===== src/rtl/rf_wport_arbiter_pkg.sv =====
// Shared codes for the regfile write-port path: widths, write-enable codes,
// and the queued LL result entry.
package rf_wport_arbiter_pkg;
  localparam int XLEN      = 32;
  localparam int RF_ADDR_W = 5;

  localparam logic REG_WRITE    = 1'b1;
  localparam logic REG_NO_WRITE = 1'b0;

  typedef struct packed {
    logic [RF_ADDR_W-1:0] rd;
    logic [XLEN-1:0]      data;
  } wb_entry_t;
endpackage


===== src/rtl/rf_wb_fifo.sv =====
// Small FIFO of LL writeback entries. The next-cycle empty/full flags are exported
// so the owner can register its handshake and stall outputs directly from them.
module rf_wb_fifo
  import rf_wport_arbiter_pkg::*;
#(
  parameter int DEPTH = 2
) (
  input  logic      clock,
  input  logic      reset,
  input  logic      push,
  input  wb_entry_t push_entry,
  input  logic      pop,
  output wb_entry_t head,
  output logic      empty,
  output logic      empty_next,
  output logic      full_next
);
  localparam int PTR_W = $clog2(DEPTH);
  localparam int CNT_W = $clog2(DEPTH + 1);

  wb_entry_t          mem [DEPTH];
  logic [PTR_W-1:0]   wr_ptr, rd_ptr;
  logic [CNT_W-1:0]   count, count_next;

  always_comb begin
    count_next = count + CNT_W'(push) - CNT_W'(pop);
  end

  assign empty      = (count == '0);
  assign empty_next = (count_next == '0);
  assign full_next  = (count_next == CNT_W'(DEPTH));
  assign head       = mem[rd_ptr];

  // DEPTH is a power of 2, so pointer overflow is the wrap.
  always_ff @(posedge clock or posedge reset) begin
    if (reset) begin
      wr_ptr <= '0;
      rd_ptr <= '0;
      count  <= '0;
    end else begin
      if (push) wr_ptr <= wr_ptr + 1'b1;
      if (pop)  rd_ptr <= rd_ptr + 1'b1;
      count <= count_next;
    end
  end

  always_ff @(posedge clock) begin
    if (push) mem[wr_ptr] <= push_entry;
  end
endmodule


===== src/rtl/rf_wport_arbiter.sv =====
// Arbitrates the single regfile write port between the writeback stage (priority)
// and queued long-latency results, with an age-driven stall to prevent LL starvation.
module rf_wport_arbiter
  import rf_wport_arbiter_pkg::*;
#(
  parameter int DEPTH        = 2,
  parameter int STARVE_LIMIT = 4
) (
  input  logic                 clock,
  input  logic                 reset,
  input  logic                 pipe_we,
  input  logic [RF_ADDR_W-1:0] pipe_rd,
  input  logic [XLEN-1:0]      pipe_data,
  input  logic                 ll_valid,
  output logic                 ll_ready,
  input  logic [RF_ADDR_W-1:0] ll_rd,
  input  logic [XLEN-1:0]      ll_data,
  output logic                 pipe_stall,
  output logic                 rf_we,
  output logic [RF_ADDR_W-1:0] rf_rd,
  output logic [XLEN-1:0]      rf_data,
  output logic                 proto_err
);
  localparam int AGE_W = $clog2(STARVE_LIMIT + 1);

  logic             pipe_ok, head_ok, grant_head, push;
  logic             empty, empty_next, full_next;
  wb_entry_t        head, push_entry;
  logic [AGE_W-1:0] age, next_age;

  assign pipe_ok    = (pipe_we == REG_WRITE) && (pipe_rd != '0);
  assign head_ok    = !empty;
  assign grant_head = !pipe_ok && head_ok;
  // x0 results complete the handshake but never occupy a slot.
  assign push       = ll_valid && ll_ready && (ll_rd != '0);
  assign push_entry = '{rd: ll_rd, data: ll_data};

  rf_wb_fifo #(.DEPTH(DEPTH)) u_fifo (
    .clock      (clock),
    .reset      (reset),
    .push       (push),
    .push_entry (push_entry),
    .pop        (grant_head),
    .head       (head),
    .empty      (empty),
    .empty_next (empty_next),
    .full_next  (full_next)
  );

  always_comb begin
    next_age = '0;
    if (!empty && !grant_head)
      next_age = (age >= AGE_W'(STARVE_LIMIT)) ? age : age + 1'b1;
  end

  always_ff @(posedge clock or posedge reset) begin
    if (reset) begin
      rf_we      <= 1'b0;
      rf_rd      <= '0;
      rf_data    <= '0;
      pipe_stall <= 1'b0;
      proto_err  <= 1'b0;
      ll_ready   <= 1'b0;
      age        <= '0;
    end else begin
      if (pipe_ok) begin
        rf_we   <= 1'b1;
        rf_rd   <= pipe_rd;
        rf_data <= pipe_data;
      end else if (head_ok) begin
        rf_we   <= 1'b1;
        rf_rd   <= head.rd;
        rf_data <= head.data;
      end else begin
        rf_we   <= 1'b0;
      end
      age        <= next_age;
      pipe_stall <= (next_age >= AGE_W'(STARVE_LIMIT)) && !empty_next;
      ll_ready   <= !full_next;
      if (pipe_we && pipe_stall) proto_err <= 1'b1;
    end
  end
endmodule

===== config.mk =====
export PLATFORM = ihp-sg13g2
export DESIGN_NAME = rf_wport_arbiter
export DESIGN_NICKNAME = d
export VERILOG_FILES = /design/src/rtl/rf_wport_arbiter_pkg.sv /design/src/rtl/rf_wb_fifo.sv /design/src/rtl/rf_wport_arbiter.sv
export SDC_FILE = /design/constraint.sdc
export NUM_CORES = 1
export LEC_CHECK = 0
export BUFFER_PORTS_ARGS = -buffer_cell sg13g2_buf_2
export CAP_MARGIN = 25
export CORE_MARGIN = 20
export CORE_UTILIZATION = 45
export DETAILED_ROUTE_END_ITERATION = 8
export PLACE_DENSITY = 0.68
export SETUP_SLACK_MARGIN = 0.4
export SYNTH_ARGS = -nofsm -noshare
export SYNTH_HDL_FRONTEND = slang
export SYNTH_HIERARCHICAL = 1
export SYNTH_SLANG_ARGS = --single-unit

===== constraint.sdc =====
create_clock -name clock -period 1.43 [get_ports clock]
set_clock_uncertainty 0.2 [all_clocks]
set_input_delay 0.286 -clock clock [delete_from_list [all_inputs] [get_ports clock]]
set_output_delay 0.286 -clock clock [all_outputs]
set_load 0.05 [all_outputs]

# Yosys cells after proc, flatten, opt, wreduce, memory -nomap -nowiden
# Memory sizes are Yosys's and may differ from the RTL's.
# Index checks and enable logic that the tools add are counted.
totals:
  input_bits: 78
  ff_bits: 48
  mem_bits_rw: 74
  memories: 1
memory_table:
  columns: ["name", "depth", "width", "read_ports", "rd_clocked_by_memory_dff", "wr", "line_no", "rtl"]
  rows:
  - ["u_fifo.mem", 2, 37, 1, 0, 1, "rf_wb_fifo.sv:21", "wb_entry_t mem [DEPTH];"]
classes:
  eq_ne: 2
  n_lt_le_gt_ge: 2
  mux: 10
  reduce_logical: 16
  n_addsub: 5
op_table:
  columns: ["op", "n"]
  rows:
  - ["2-to-1 mux 32 bit", 2]
  - ["2-to-1 mux 5 bit", 2]
  - ["nonzero test 5 bit", 2]
  - ["logical AND 1 bit", 7]
  - ["greater-or-equal comparator 3 bit, second input constant", 2]
  - ["2-to-1 mux 3 bit", 2]
  - ["zero test 1 bit", 5]
  - ["zero test 2 bit", 2]
  - ["2-to-1 mux 1 bit", 4]
  - ["adder 3 x 1 -> 3 bit, second input constant", 1]
  - ["adder 1 bit, second input constant", 2]
  - ["adder 2 x 1 -> 2 bit", 1]
  - ["== test 2 bit, second input constant", 1]
  - ["!= test 2 bit, second input constant", 1]
  - ["subtractor 2 x 1 -> 2 bit", 1]

# Longest topological paths before layout
# Gate-level depths: netlist of run 1.
depth:
  word_depth: 9
  depth_mapped: 8

# Cells and area by module
# Netlist of run 1, hierarchy kept.
modules_own_cells:
  columns: ["module", "area_per_inst_um2", "cells_per_inst", "n_inst", "seq_area_each_um2"]
  rows:
  - ["rf_wb_fifo", 6372.2, 219, 1, 3821.1]
  - ["rf_wport_arbiter", 3960.8, 159, 1, 2155.5]

# Worst setup path before layout of run 1
# Ideal clock, no wire load.
synth_timing:
  path_type: "input port to flip-flop"
  startpoint: "in pipe_rd[0]"
  endpoint: "reg pipe_stall"
  arrival_ns: 1.194
  stages: 7
  n_path_buf: 0
  setup_slack_ns: -0.100
  t_required_ns: 1.095
  cell_sequence: "nor3_2 -> a21oi_1 -> nor2_1 -> nor3_1 -> a21o_1 -> mux2_1 -> nor4_2"
synth_rtl:
  columns: ["element", "line_no", "rtl"]
  rows:
  - ["start, declared", "rf_wport_arbiter.sv:12", "input logic [RF_ADDR_W-1:0] pipe_rd,"]
  - ["nonzero test 5 bit", "rf_wport_arbiter.sv:31", "assign pipe_ok = (pipe_we == REG_WRITE) && (pipe_rd != '0);"]
  - ["logical AND 1 bit", "rf_wport_arbiter.sv:31", null]
  - ["zero test 1 bit", "rf_wport_arbiter.sv:33", "assign grant_head = !pipe_ok && head_ok;"]
  - ["logical AND 1 bit", "rf_wport_arbiter.sv:33", null]
  - ["via grant_head", "rf_wport_arbiter.sv:26", "logic pipe_ok, head_ok, grant_head, push;"]
  - ["subtractor 2 x 1 -> 2 bit", "rf_wb_fifo.sv:26", "count_next = count + CNT_W'(push) - CNT_W'(pop);"]
  - ["zero test 2 bit", "rf_wb_fifo.sv:30", "assign empty_next = (count_next == '0);"]
  - ["via empty_next", "rf_wport_arbiter.sv:27", "logic empty, empty_next, full_next;"]
  - ["zero test 1 bit", "rf_wport_arbiter.sv:78", "pipe_stall <= (next_age >= AGE_W'(STARVE_LIMIT)) && !empty_next;"]
  - ["logical AND 1 bit", "rf_wport_arbiter.sv:78", null]
  - ["end signal, assigned", "rf_wport_arbiter.sv:78", null]
  - ["end, declared", "rf_wport_arbiter.sv:18", "output logic pipe_stall,"]
# The timed path passes the listed nets, and every way through them passes these cells.
# A chain may end at the register's enable or synchronous reset.

# Worst setup path in the final report of run 1
layout_timing:
  startpoint: "reg ll_ready"
  endpoint: "reg u_fifo.count[1]"
layout_between:
  elab_chain_len: 4
layout_rtl:
  columns: ["element", "line_no", "rtl"]
  rows:
  - ["start, declared", "rf_wport_arbiter.sv:15", "output logic ll_ready,"]
  - ["start signal, assigned", "rf_wport_arbiter.sv:79", "ll_ready <= !full_next;"]
  - ["logical AND 1 bit (2 in series)", "rf_wport_arbiter.sv:35", "assign push = ll_valid && ll_ready && (ll_rd != '0);"]
  - ["via push", "rf_wport_arbiter.sv:26", null]
  - ["adder 2 x 1 -> 2 bit", "rf_wb_fifo.sv:26", null]
  - ["subtractor 2 x 1 -> 2 bit", "rf_wb_fifo.sv:26", null]
  - ["via u_fifo.count_next[1]", "rf_wb_fifo.sv:23", "logic [CNT_W-1:0] count, count_next;"]
  - ["end signal, assigned", "rf_wb_fifo.sv:43", "count <= count_next;"]
  - ["end, declared", "rf_wb_fifo.sv:23", null]
# The timed path passes the listed nets, and every way through them passes these cells.

==> results.sh, run 1 <==
export IMPL_r2r_start="ll_ready"
export IMPL_drv_cap=0
export IMPL_netlist_instances=378
export IMPL_row_count=39
export IMPL_violations="max-fanout violations"
export IMPL_grt_setup_unrepaired="yes"
export IMPL_drtAntennaViolNets=0
export IMPL_fillers=818
export IMPL_grt_max_degree=17
export IMPL_clockRootBuffer="buf_8"
export IMPL_drt_first_pass_iters=4
export IMPL_clk_latency_ns=0.37
export IMPL_crit_path_end_kind="flip-flop"
export IMPL_die_w_um=192
export IMPL_layout_min_cycle_time_ns=1.25
export IMPL_cts_tree="built"
export IMPL_grt_ovfl_total=0
export IMPL_placeableCoreArea_mm2=0.0223
export IMPL_tightest_slew_ns=0.187
export IMPL_cpLargestDelayFamily="buffers and inverters"
export IMPL_stdcell_area_mm2=0.0169
export IMPL_synth_warning_count=4
export IMPL_wirelength_mm=22.1
export IMPL_pin_count=119
export IMPL_port_buffers=118
export IMPL_crit_type="reg -> reg"
export IMPL_finalMaxSlewViolations=0
export IMPL_ys_ff_latch=122
export IMPL_initial_core_util_pct=46.4
export IMPL_ir_worst_vdd_uv=13100
export IMPL_cpMaxStageDelayCell="dfrbpq_2"
export IMPL_p_int_w=0.0150
export IMPL_status="finished with violations"
export IMPL_routed_via_count=4119
export IMPL_clock_power_share_pct=23.5
export IMPL_dieArea_mm2=0.0367
export IMPL_combPwrFrac_pct=37.4
export IMPL_synth_area_mm2=0.0103
export IMPL_taps=0
export IMPL_cp_common_cell="nand2_2"
export IMPL_p_per_area_mw_per_mm2=1170
export IMPL_ys_types=27
export IMPL_grt_pass1_vias=4660
export IMPL_crit_arrival_ns=1.29
export IMPL_wl_per_cell_um=27.3
export IMPL_postPlaceCellArea_mm2=0.0124
export IMPL_final_nets=882
export IMPL_h_tree_depth=5
export IMPL_required_ns=1.47
export IMPL_place_ws_ns=-0.0704
export IMPL_grt_pass1_wl_mm=33.2
export IMPL_fmax_mhz=803
export IMPL_post_route_util_pct=75.7
export IMPL_maxSlewHeadroom_pct=92.5
export IMPL_setup_ws_ns=0.185
export IMPL_viasPerCell=5.10
export IMPL_power_leakage_nw=550
export IMPL_syn_avg_cell_area_um2=27.3
export IMPL_hold_viol=0
export IMPL_grt_usage_pct=8.07
export IMPL_cts_buffers=49
export IMPL_critical_path_max_stage_delay_ns=0.19
export IMPL_cts_buffer_depth=3
export IMPL_clock_sinks=122
export IMPL_p_seq_share_pct=39.1
export IMPL_switching_share_pct=23.8
export IMPL_drc_errors=0
export IMPL_drv_fanout=1
export IMPL_crit_chain="nand2_2 -> a21oi_2 -> buf_1 -> buf_2 -> buf_8 -> nand2_2 -> mux2_1 -> xnor2_1"
export IMPL_first_iter_violations=112
export IMPL_min_path_type="in -> async"
export IMPL_place_congestion=0.527
export IMPL_yosysSeqAreaShare_pct=57.8
export IMPL_final_setup_viol_count=0
export IMPL_critPathBufInv=3
export IMPL_crit_path_start="ll_ready"
export IMPL_post_dp_hpwl_mm=14.2
export IMPL_switching_power_w=0.00470
export IMPL_n_antenna_cell=0
export IMPL_period_share_pct=87.1
export IMPL_antenna_found_initial=0
export IMPL_start_kind="flip-flop"
export IMPL_die_h_um=192
export IMPL_drive_gt1_share_pct=37.4
export IMPL_clk_pin_slew_worst_paths_ns=0.02
export IMPL_cp_max_fo=4
export IMPL_synthToLayoutAreaGrowth_pct=63.2
==> flip-flops by register name (all words and copies together), names as in the netlist <==
signal and flops:
u_fifo/mem 74, u_fifo/wr_ptr 1, rf_rd 5, proto_err 1, rf_data 32, ll_ready 1
u_fifo/rd_ptr 1, age 3, pipe_stall 1, u_fifo/count 2, rf_we 1
==> kinds of logic after synthesis <==
kind of cell,count (synthesis),share of synthesized area (%)
muxes,178,31.5
and+or+nand+nor,29,2.77
xor gates and xnor gates,6,0.843
buffers and inverters,26,5.44
other,1,0.0702
AOI/OAI and AO/OA,16,1.53
DFF,122,57.8
==> synthesized netlist by cell type <==
cell type | number | area (um2)
nor2_1 | 3 | 21.8
tiehi | 1 | 7.26
buf_16 | 7 | 318
xnor2_1 | 2 | 29.0
mux2_2 | 14 | 279
nor2b_1 | 7 | 63.5
nor4_1 | 1 | 10.9
nand2_2 | 1 | 10.9
nor3_2 | 1 | 16.3
a21o_1 | 2 | 25.4
xor2_1 | 4 | 58.1
a21o_2 | 1 | 14.5
buf_8 | 5 | 118
nor2b_2 | 1 | 12.7
nand2_1 | 8 | 58.1
nor2_2 | 1 | 10.9
inv_1 | 5 | 27.2
a21oi_1 | 8 | 72.6
or2_2 | 1 | 10.9
mux2_1 | 164 | 2980
nor3_1 | 3 | 27.2
nor4_2 | 2 | 43.5
dfrbpq_1 | 122 | 5980
buf_2 | 3 | 27.2
buf_1 | 2 | 14.5
buf_4 | 4 | 58.1
o21ai_1 | 5 | 45.4
==> power by group through the flow <==
stage / combinational [W] / sequential [W] / clock [W]
floorplan: 0.00326 / 0.00822 / 0
global placement: 0.00527 / 0.00749 / 0
detailed placement: 0.00533 / 0.00754 / 0
CTS: 0.00708 / 0.00768 / 0.00468
global route: 0.00779 / 0.00784 / 0.00489
finish: 0.00738 / 0.00770 / 0.00464
==> layout make-up <==
| type | instances | area [um2] | share of cell area [%] |
|---|---|---|---|
| Clock buffer | 49 | 1500 | 8.92 |
| Clock inverter | 6 | 32.7 | 0.194 |
| Timing Repair Buffer | 323 | 4830 | 28.6 |
| Tie cell | 74 | 537 | 3.18 |
| Sequential cell | 122 | 6050 | 35.9 |
| Inverter | 5 | 32.7 | 0.194 |
| Multi-Input combinational cell | 229 | 3870 | 23.0 |
==> timing repair <==
item / in CTS / in global routing
hold buffers: 76 / 0
endpoints found under the setup margin: 160 / 160
cloned: 0 / 0
gates resized for setup: 167 / 19
endpoints found under the hold margin: 115 / 0
pin swaps: 7 / 5
setup buffers: 49 / 21
==> placed cells by master, fill, tap and decap left out, types with 14 or more instances in the layout <==
master | Yosys | layout
buf_1 | 2 | 77
buf_16 | 7 | 31
buf_2 | 3 | 90
buf_8 | 5 | 98
dfrbpq_1 | 122 | 79
dfrbpq_2 | 0 | 43
dlygate4sd3_1 | 0 | 76
mux2_1 | 164 | 164
mux2_2 | 14 | 14
tiehi | 1 | 74
==> path summary, 6_finish.rpt <==
| check | endpoint | slack [ns] | cells past startpoint |
|---|---|---|---|
| worst max-delay path | u_fifo/count[1] | 0.18 | 8 |
| worst min-delay path | u_fifo/rd_ptr | 0.02 | 2 |
| worst max register to register | u_fifo/count[1] | 0.18 | 8 |
| worst min register to register | u_fifo/mem[1][10] | 0.11 | 1 |
| max in group asynchronous | pipe_stall | 0.62 | 3 |
| min in group clock | u_fifo/mem[1][10] | 0.11 | 1 |
==> per-layer routing <==
layer   wire [um]  track usage (%)
Metal5          0                0
Metal3       8660             11.6
Metal2      13200             21.9
Metal4        204                0
==> worst register-to-register path, stage delays in order (launching register included) <==
cell and delay (ns):
dfrbpq_2 0.19, nand2_2 0.07, a21oi_2 0.10, buf_1 0.10, buf_2 0.09, buf_8 0.08, nand2_2 0.05, mux2_1 0.14
xnor2_1 0.10
==> through the flow <==
stage | total power (W) | std cells | TNS (ns) | hold slack [ns]
2_1_floorplan | 0.0115 | 451 | 0 | 0.0848
3_3_place_gp | 0.0128 | 607 | -1.03 | 0.0740
6_report | 0.0197 | 808 | 0 | 0.0213
3_5_place_dp | 0.0129 | 607 | -2.50 | 0.0754
4_1_cts | 0.0194 | 787 | 0 | 0.00878
5_1_grt | 0.0205 | 808 | 0 | 0.00718
Power figures use the tool's default switching activity.
==> run 2: changes to the inputs <==
--- a/config.mk
+++ b/config.mk
@@ -7,10 +7,12 @@
 export LEC_CHECK = 0
 export BUFFER_PORTS_ARGS = -buffer_cell sg13g2_buf_2
 export CAP_MARGIN = 25
+export CELL_PAD_IN_SITES_DETAIL_PLACEMENT = 1
+export CELL_PAD_IN_SITES_GLOBAL_PLACEMENT = 1
 export CORE_MARGIN = 20
-export CORE_UTILIZATION = 45
+export CORE_UTILIZATION = 43
 export DETAILED_ROUTE_END_ITERATION = 8
-export PLACE_DENSITY = 0.68
+export PLACE_DENSITY = 0.76
 export SETUP_SLACK_MARGIN = 0.4
 export SYNTH_ARGS = -nofsm -noshare
 export SYNTH_HDL_FRONTEND = slang
==> run 2 against run 1 <==
  * The flow still finishes with violations (max-fanout violations)
  * Global-route usage rose by 1.0 points
  * Critical path depth down 2
  * Hold slack better by 0.0037 ns
  * Setup slack worse by 0.022 ns
  * Total power increased by 2.8%
  * Register-to-register slack got worse by 0.02 ns
  * Cell area up 0.86%
  * Critical endpoint is now u_fifo/mem[0][33]
==> results.sh, run 2 (synthesis gave the netlist of run 1 again) <==
export IMPL_routed_via_count=4353
export IMPL_ir_worst_vdd_uv=15000
export IMPL_drt_first_pass_iters=4
export IMPL_required_ns=1.48
export IMPL_grt_ovfl_total=0
export IMPL_n_antenna_cell=0
export IMPL_final_common_cell="mux2_1"
export IMPL_multi_input_area_mm2=0.00388
export IMPL_tightest_slew_ns=0.238
export IMPL_cp_max_fo=6
export IMPL_largest_register_ffs=74
export IMPL_grt_pass1_vias=4909
export IMPL_p_per_area_mw_per_mm2=1190
export IMPL_viasPerCell=5.39
export IMPL_fmax_mhz=789
export IMPL_clockRootBuffer="buf_8"
export IMPL_violations="max-fanout violations"
export IMPL_clk_latency_ns=0.37
export IMPL_reg_top3="u_fifo/mem (74), rf_data (32), rf_rd (5)"
export IMPL_grt_max_degree=17
export IMPL_crit_arrival_ns=1.31
export IMPL_critical_path_max_stage_delay_ns=0.20
export IMPL_instances_no_fill=808
export IMPL_maxSlewHeadroom_pct=90.5
export IMPL_taps=0
export IMPL_clock_sinks=122
export IMPL_finalMaxSlewViolations=0
export IMPL_min_path_type="in -> async"
export IMPL_fin_setup_tns_ns=0
export IMPL_start_kind="flip-flop"
export IMPL_drv_cap=0
export IMPL_h_tree_depth=5
export IMPL_wl_metal2_mm=16.5
export IMPL_cts_buffers=49
export IMPL_regArea_mm2=0.00606
export IMPL_power_leakage_nw=529
export IMPL_status="finished with violations"
export IMPL_grt_usage_pct=9.11
export IMPL_wirelength_mm=26.5
export IMPL_die_w_um=195
export IMPL_first_iter_violations=200
export IMPL_drive_gt1_share_pct=38.4
export IMPL_route_metal3_wl_mm=9.58
export IMPL_grt_pass1_wl_mm=38.7
export IMPL_drv_fanout=1
export IMPL_clk_pin_slew_worst_paths_ns=0.02
export IMPL_crit_type="reg -> reg"
export IMPL_initial_core_util_pct=44.2
export IMPL_antenna_found_initial=0
export IMPL_hold_viol=0
export IMPL_final_setup_viol_count=0
export IMPL_die_h_um=195
export IMPL_cpMaxStageDelayCell="dfrbpq_2"
export IMPL_layout_common_cells="mux2_1, buf_8, buf_2"
export IMPL_cts_buffer_depth=3
export IMPL_drc_errors=0
export IMPL_drtAntennaViolNets=0
export IMPL_layout_min_cycle_time_ns=1.27
export IMPL_final_nets=881
export IMPL_pin_count=119
export IMPL_row_count=40
export IMPL_place_congestion=0.564
export IMPL_cts_tree="built"
export IMPL_dp_cells=611
export IMPL_crit_path_end_kind="flip-flop"
export IMPL_regMostFlops="u_fifo/mem"
export IMPL_crit_chain="nand2_2 -> a21oi_2 -> nor2b_2 -> buf_8 -> buf_16 -> mux2_2"
export IMPL_dr_wl_metal4_um=363
export IMPL_fillers=1173
export IMPL_post_dp_hpwl_mm=15.3
export IMPL_grt_setup_unrepaired="yes"
export IMPL_port_buffers=118
export IMPL_dieArea_mm2=0.0380
export IMPL_placeableCoreArea_mm2=0.0234
export IMPL_synthToLayoutAreaGrowth_pct=64.6
export IMPL_period_share_pct=88.6
export IMPL_wl_per_cell_um=32.8
-- run 2: per-stage QoR --
stage	hold slack [ns]	instance area, um2	setup slack [ns]	util, %	total power (W)
4_1_cts	-0.0625	16700	0.180	71.4	0.0197
2_1_floorplan	0.0848	11000	0.0496	-	0.0115
3_5_place_dp	0.0762	12300	-0.0570	52.7	0.0129
6_report	0.0249	17000	0.163	72.8	0.0203
5_1_grt	0.0126	17000	0.0886	72.8	0.0210
3_3_place_gp	0.0721	12300	-0.0292	52.7	0.0127
-- run 2: cell type report --
class	count	share of cell area (%)
Clock buffer	50	8.89
Clock inverter	6	0.192
Inverter	5	0.203
Multi-Input combinational cell	229	22.8
Sequential cell	122	35.6
Tie cell	74	3.16
Timing Repair Buffer	322	29.1
-- run 2: repair_timing --
item	in CTS	in global routing
pin swaps	6	7
hold endpoints to repair	108	2
setup buffers	49	19
gates resized for setup	174	25
hold buffers	72	1
endpoints found under the setup margin	157	157
-- run 2: metal layers --
layer	GRT usage, %	vias to the layer above	part of all wire [%]
Metal1	-	2243	-
Metal2	25.9	2051	62
Metal3	12.1	59	36
Metal4	0.0812	0	1.4
Metal5	0	-	0
-- run 2: worst paths after layout --
| kind | from | end | slack [ns] | cells past startpoint |
|---|---|---|---|---|
| max | ll_ready | u_fifo/mem[0][33] | 0.16 | 6 |
| min | reset | u_fifo/count[1] | 0.02 | 2 |
| max reg2reg | ll_ready | u_fifo/mem[0][33] | 0.16 | 6 |
| min reg2reg | u_fifo/wr_ptr | u_fifo/wr_ptr | 0.11 | 1 |
| max in group asynchronous | reset | rf_data[2] | 0.70 | 4 |
| min in group clock | ll_rd[3] | u_fifo/mem[1][35] | 0.03 | 3 |
-- run 2: worst max-delay path: cells and delay by family, from the launching register on --
kind / cells / cell delay [ns]
simple gates: 2 / 0.25
buf+inv: 2 / 0.22
flops: 1 / 0.20
mux: 1 / 0.17
compound gates: 1 / 0.10
-- run 2: power breakdown --
part / switching [W] / total (W) / internal, W
Combinational: 0.00294 / 0.00777 / 0.00483
Clock: 0.00140 / 0.00474 / 0.00333
Sequential: 0.000742 / 0.00776 / 0.00702
Total: 0.00509 / 0.0203 / 0.0152
==> run 3: changes to the inputs <==
==> constraint.sdc (replaced) <==
create_clock -name clock -period 1.43 [get_ports clock]
set_clock_uncertainty 0.2 [all_clocks]
set_input_delay 0.286 -clock clock [delete_from_list [all_inputs] [get_ports clock]]
set_output_delay 0.286 -clock clock [all_outputs]
set_load 0.1 [all_outputs]
==> run 3 against run 2 <==
  * Fmax fell by 12%
  * Die area did not move
  * Largest power group unchanged
  * The flow finishes with violations (max-fanout violations, negative setup slack)
  * First-iteration DRC count rose by 20%
  * Non-clock buffer count rose by 3
  * Final cell count rose by 0.37%
  * Setup slack got worse by 0.18 ns
  * Register-to-register slack got worse by 0.18 ns
  * Clock power rose by 0.8%
  * Core utilization rose by 3.6 points
  * Critical path type unchanged
==> results.sh, run 3 (synthesis gave the netlist of run 1 again) <==
export IMPL_status="finished with violations"
export IMPL_violations="max-fanout violations, negative setup slack"
export IMPL_grt_ovfl_total=0
export IMPL_layout_common_cells="mux2_1, buf_2, buf_1"
export IMPL_synthToLayoutAreaGrowth_pct=72.8
export IMPL_routed_via_count=4717
export IMPL_place_congestion=0.558
export IMPL_hold_viol=0
export IMPL_grt_pass1_wl_mm=41.2
export IMPL_crit_arrival_ns=1.49
export IMPL_final_setup_viol_count=2
export IMPL_clock_sinks=122
export IMPL_multi_input_area_mm2=0.00389
export IMPL_h_tree_depth=5
export IMPL_post_route_util_pct=76.4
export IMPL_grt_usage_pct=9.80
export IMPL_required_ns=1.48
export IMPL_cts_tree="built"
export IMPL_r2r_setup_slack_ns=-0.01
export IMPL_power_w=0.0227
export IMPL_clockRootBuffer="buf_8"
export IMPL_p_per_area_mw_per_mm2=1270
export IMPL_grt_setup_unrepaired="yes"
export IMPL_clk_pin_slew_worst_paths_ns=0.03
export IMPL_crit_type="reg -> reg"
export IMPL_port_buffers=118
export IMPL_postPlaceCellArea_mm2=0.0122
export IMPL_instances_no_fill=811
export IMPL_min_path_type="in -> async"
export IMPL_drtAntennaViolNets=0
export IMPL_cp_max_fo=4
export IMPL_initial_core_util_pct=44.2
export IMPL_regArea_mm2=0.00606
export IMPL_setup_ws_ns=-0.0130
export IMPL_fillers=1113
export IMPL_grt_max_degree=17
export IMPL_dp_cells=608
export IMPL_start_kind="flip-flop"
export IMPL_antenna_found_initial=0
export IMPL_hold_slack_ns=0.0401
export IMPL_wirelength_mm=31.5
export IMPL_viasPerCell=5.82
export IMPL_die_h_um=195
export IMPL_maxSlewHeadroom_pct=88.5
export IMPL_reg_top3="u_fifo/mem (74), rf_data (32), rf_rd (5)"
export IMPL_n_antenna_cell=0
export IMPL_final_common_cell="mux2_1"
export IMPL_tightest_slew_ns=0.289
export IMPL_crit_path_end_kind="flip-flop"
export IMPL_drt_first_pass_iters=4
export IMPL_drc_errors=0
export IMPL_cts_buffers=49
export IMPL_period_share_pct=101
export IMPL_final_nets=884
export IMPL_regMostFlops="u_fifo/mem"
export IMPL_power_leakage_nw=495
export IMPL_post_dp_hpwl_mm=14.9
export IMPL_cts_buffer_depth=3
export IMPL_placeableCoreArea_mm2=0.0234
export IMPL_stdcell_area_mm2=0.0179
export IMPL_layout_min_cycle_time_ns=1.44
export IMPL_drv_cap=0
export IMPL_clk_latency_ns=0.36
export IMPL_drive_gt1_share_pct=38.0
export IMPL_finalMaxSlewViolations=0
export IMPL_largest_register_ffs=74
export IMPL_grt_pass1_vias=5022
export IMPL_first_iter_violations=240
export IMPL_fmax_mhz=693
export IMPL_ir_worst_vdd_uv=20500
export IMPL_taps=0
export IMPL_die_w_um=195
export IMPL_drv_fanout=1
export IMPL_pin_count=119
export IMPL_dieArea_mm2=0.0380
export IMPL_wl_per_cell_um=38.9
export IMPL_row_count=40
run 3: changes by cell type in the layout (fill, tap and decap cells not counted), moves of 2 or more:
cell / before / now
buf_1: 76 / 79
buf_16: 33 / 70
buf_2: 86 / 84
buf_8: 103 / 66
dlygate4sd3_1: 73 / 76
run 3: metal layers:
| layer | track usage (%) | part of all wire [%] | wire (um) | up-vias |
|---|---|---|---|---|
| Metal3 | 13.5 | 36 | 11400 | 138 |
| Metal5 | 0 | 0 | 0 | - |
| Metal4 | 0.267 | 4.5 | 1420 | 0 |
| Metal2 | 27.1 | 59 | 18700 | 2327 |
| Metal1 | - | - | - | 2252 |
run 3: worst paths after layout:
check / start / to / cells after the start
worst max-delay path: ll_ready / ll_ready / 8
min in group clock: u_fifo/mem[1][6] / u_fifo/mem[1][6] / 1
worst min-delay path: reset / u_fifo/rd_ptr / 2
max in group asynchronous: reset / ll_ready / 3
worst max register to register: ll_ready / ll_ready / 8
worst min register to register: u_fifo/mem[1][6] / u_fifo/mem[1][6] / 1
run 3: through the flow:
stage	setup WS (ns)	setup TNS, ns
finish	-0.0130	-0.0139
global route	-0.0943	-0.153
CTS	0.197	0
detailed placement	-0.137	-2.86
global placement	-0.0551	-0.698
floorplan	0.0496	0
run 3: layout make-up:
cell class,instances,area share [%]
Clock buffer,50,8.46
Tie cell,74,3.01
Timing Repair Buffer,325,32.5
Multi-Input combinational cell,229,21.8
Clock inverter,6,0.183
Inverter,5,0.183
Sequential cell,122,33.9
run 3: power by group:
part | internal, W | switching (W) | total (W)
Combinational | 0.00579 | 0.00414 | 0.00993
Sequential | 0.00702 | 0.000974 | 0.00800
Clock | 0.00333 | 0.00144 | 0.00478
Total | 0.0161 | 0.00656 | 0.0227
run 3: worst max-delay path: stages, from the launching register on:
cell	delay, ns
dfrbpq_2	0.20
nand2_2	0.08
a21oi_2	0.12
xor2_1	0.21
a21o_1	0.19
buf_1	0.11
buf_2	0.08
mux2_1	0.09
inv_1	0.04
run 3: what timing repair did:
item	in CTS	in global routing
hold buffers	76	0
endpoints found under the hold margin	111	0
pin swaps	2	8
gates resized for setup	209	40
cloned	0	0
setup buffers	43	28
endpoints found under the setup margin	161	162
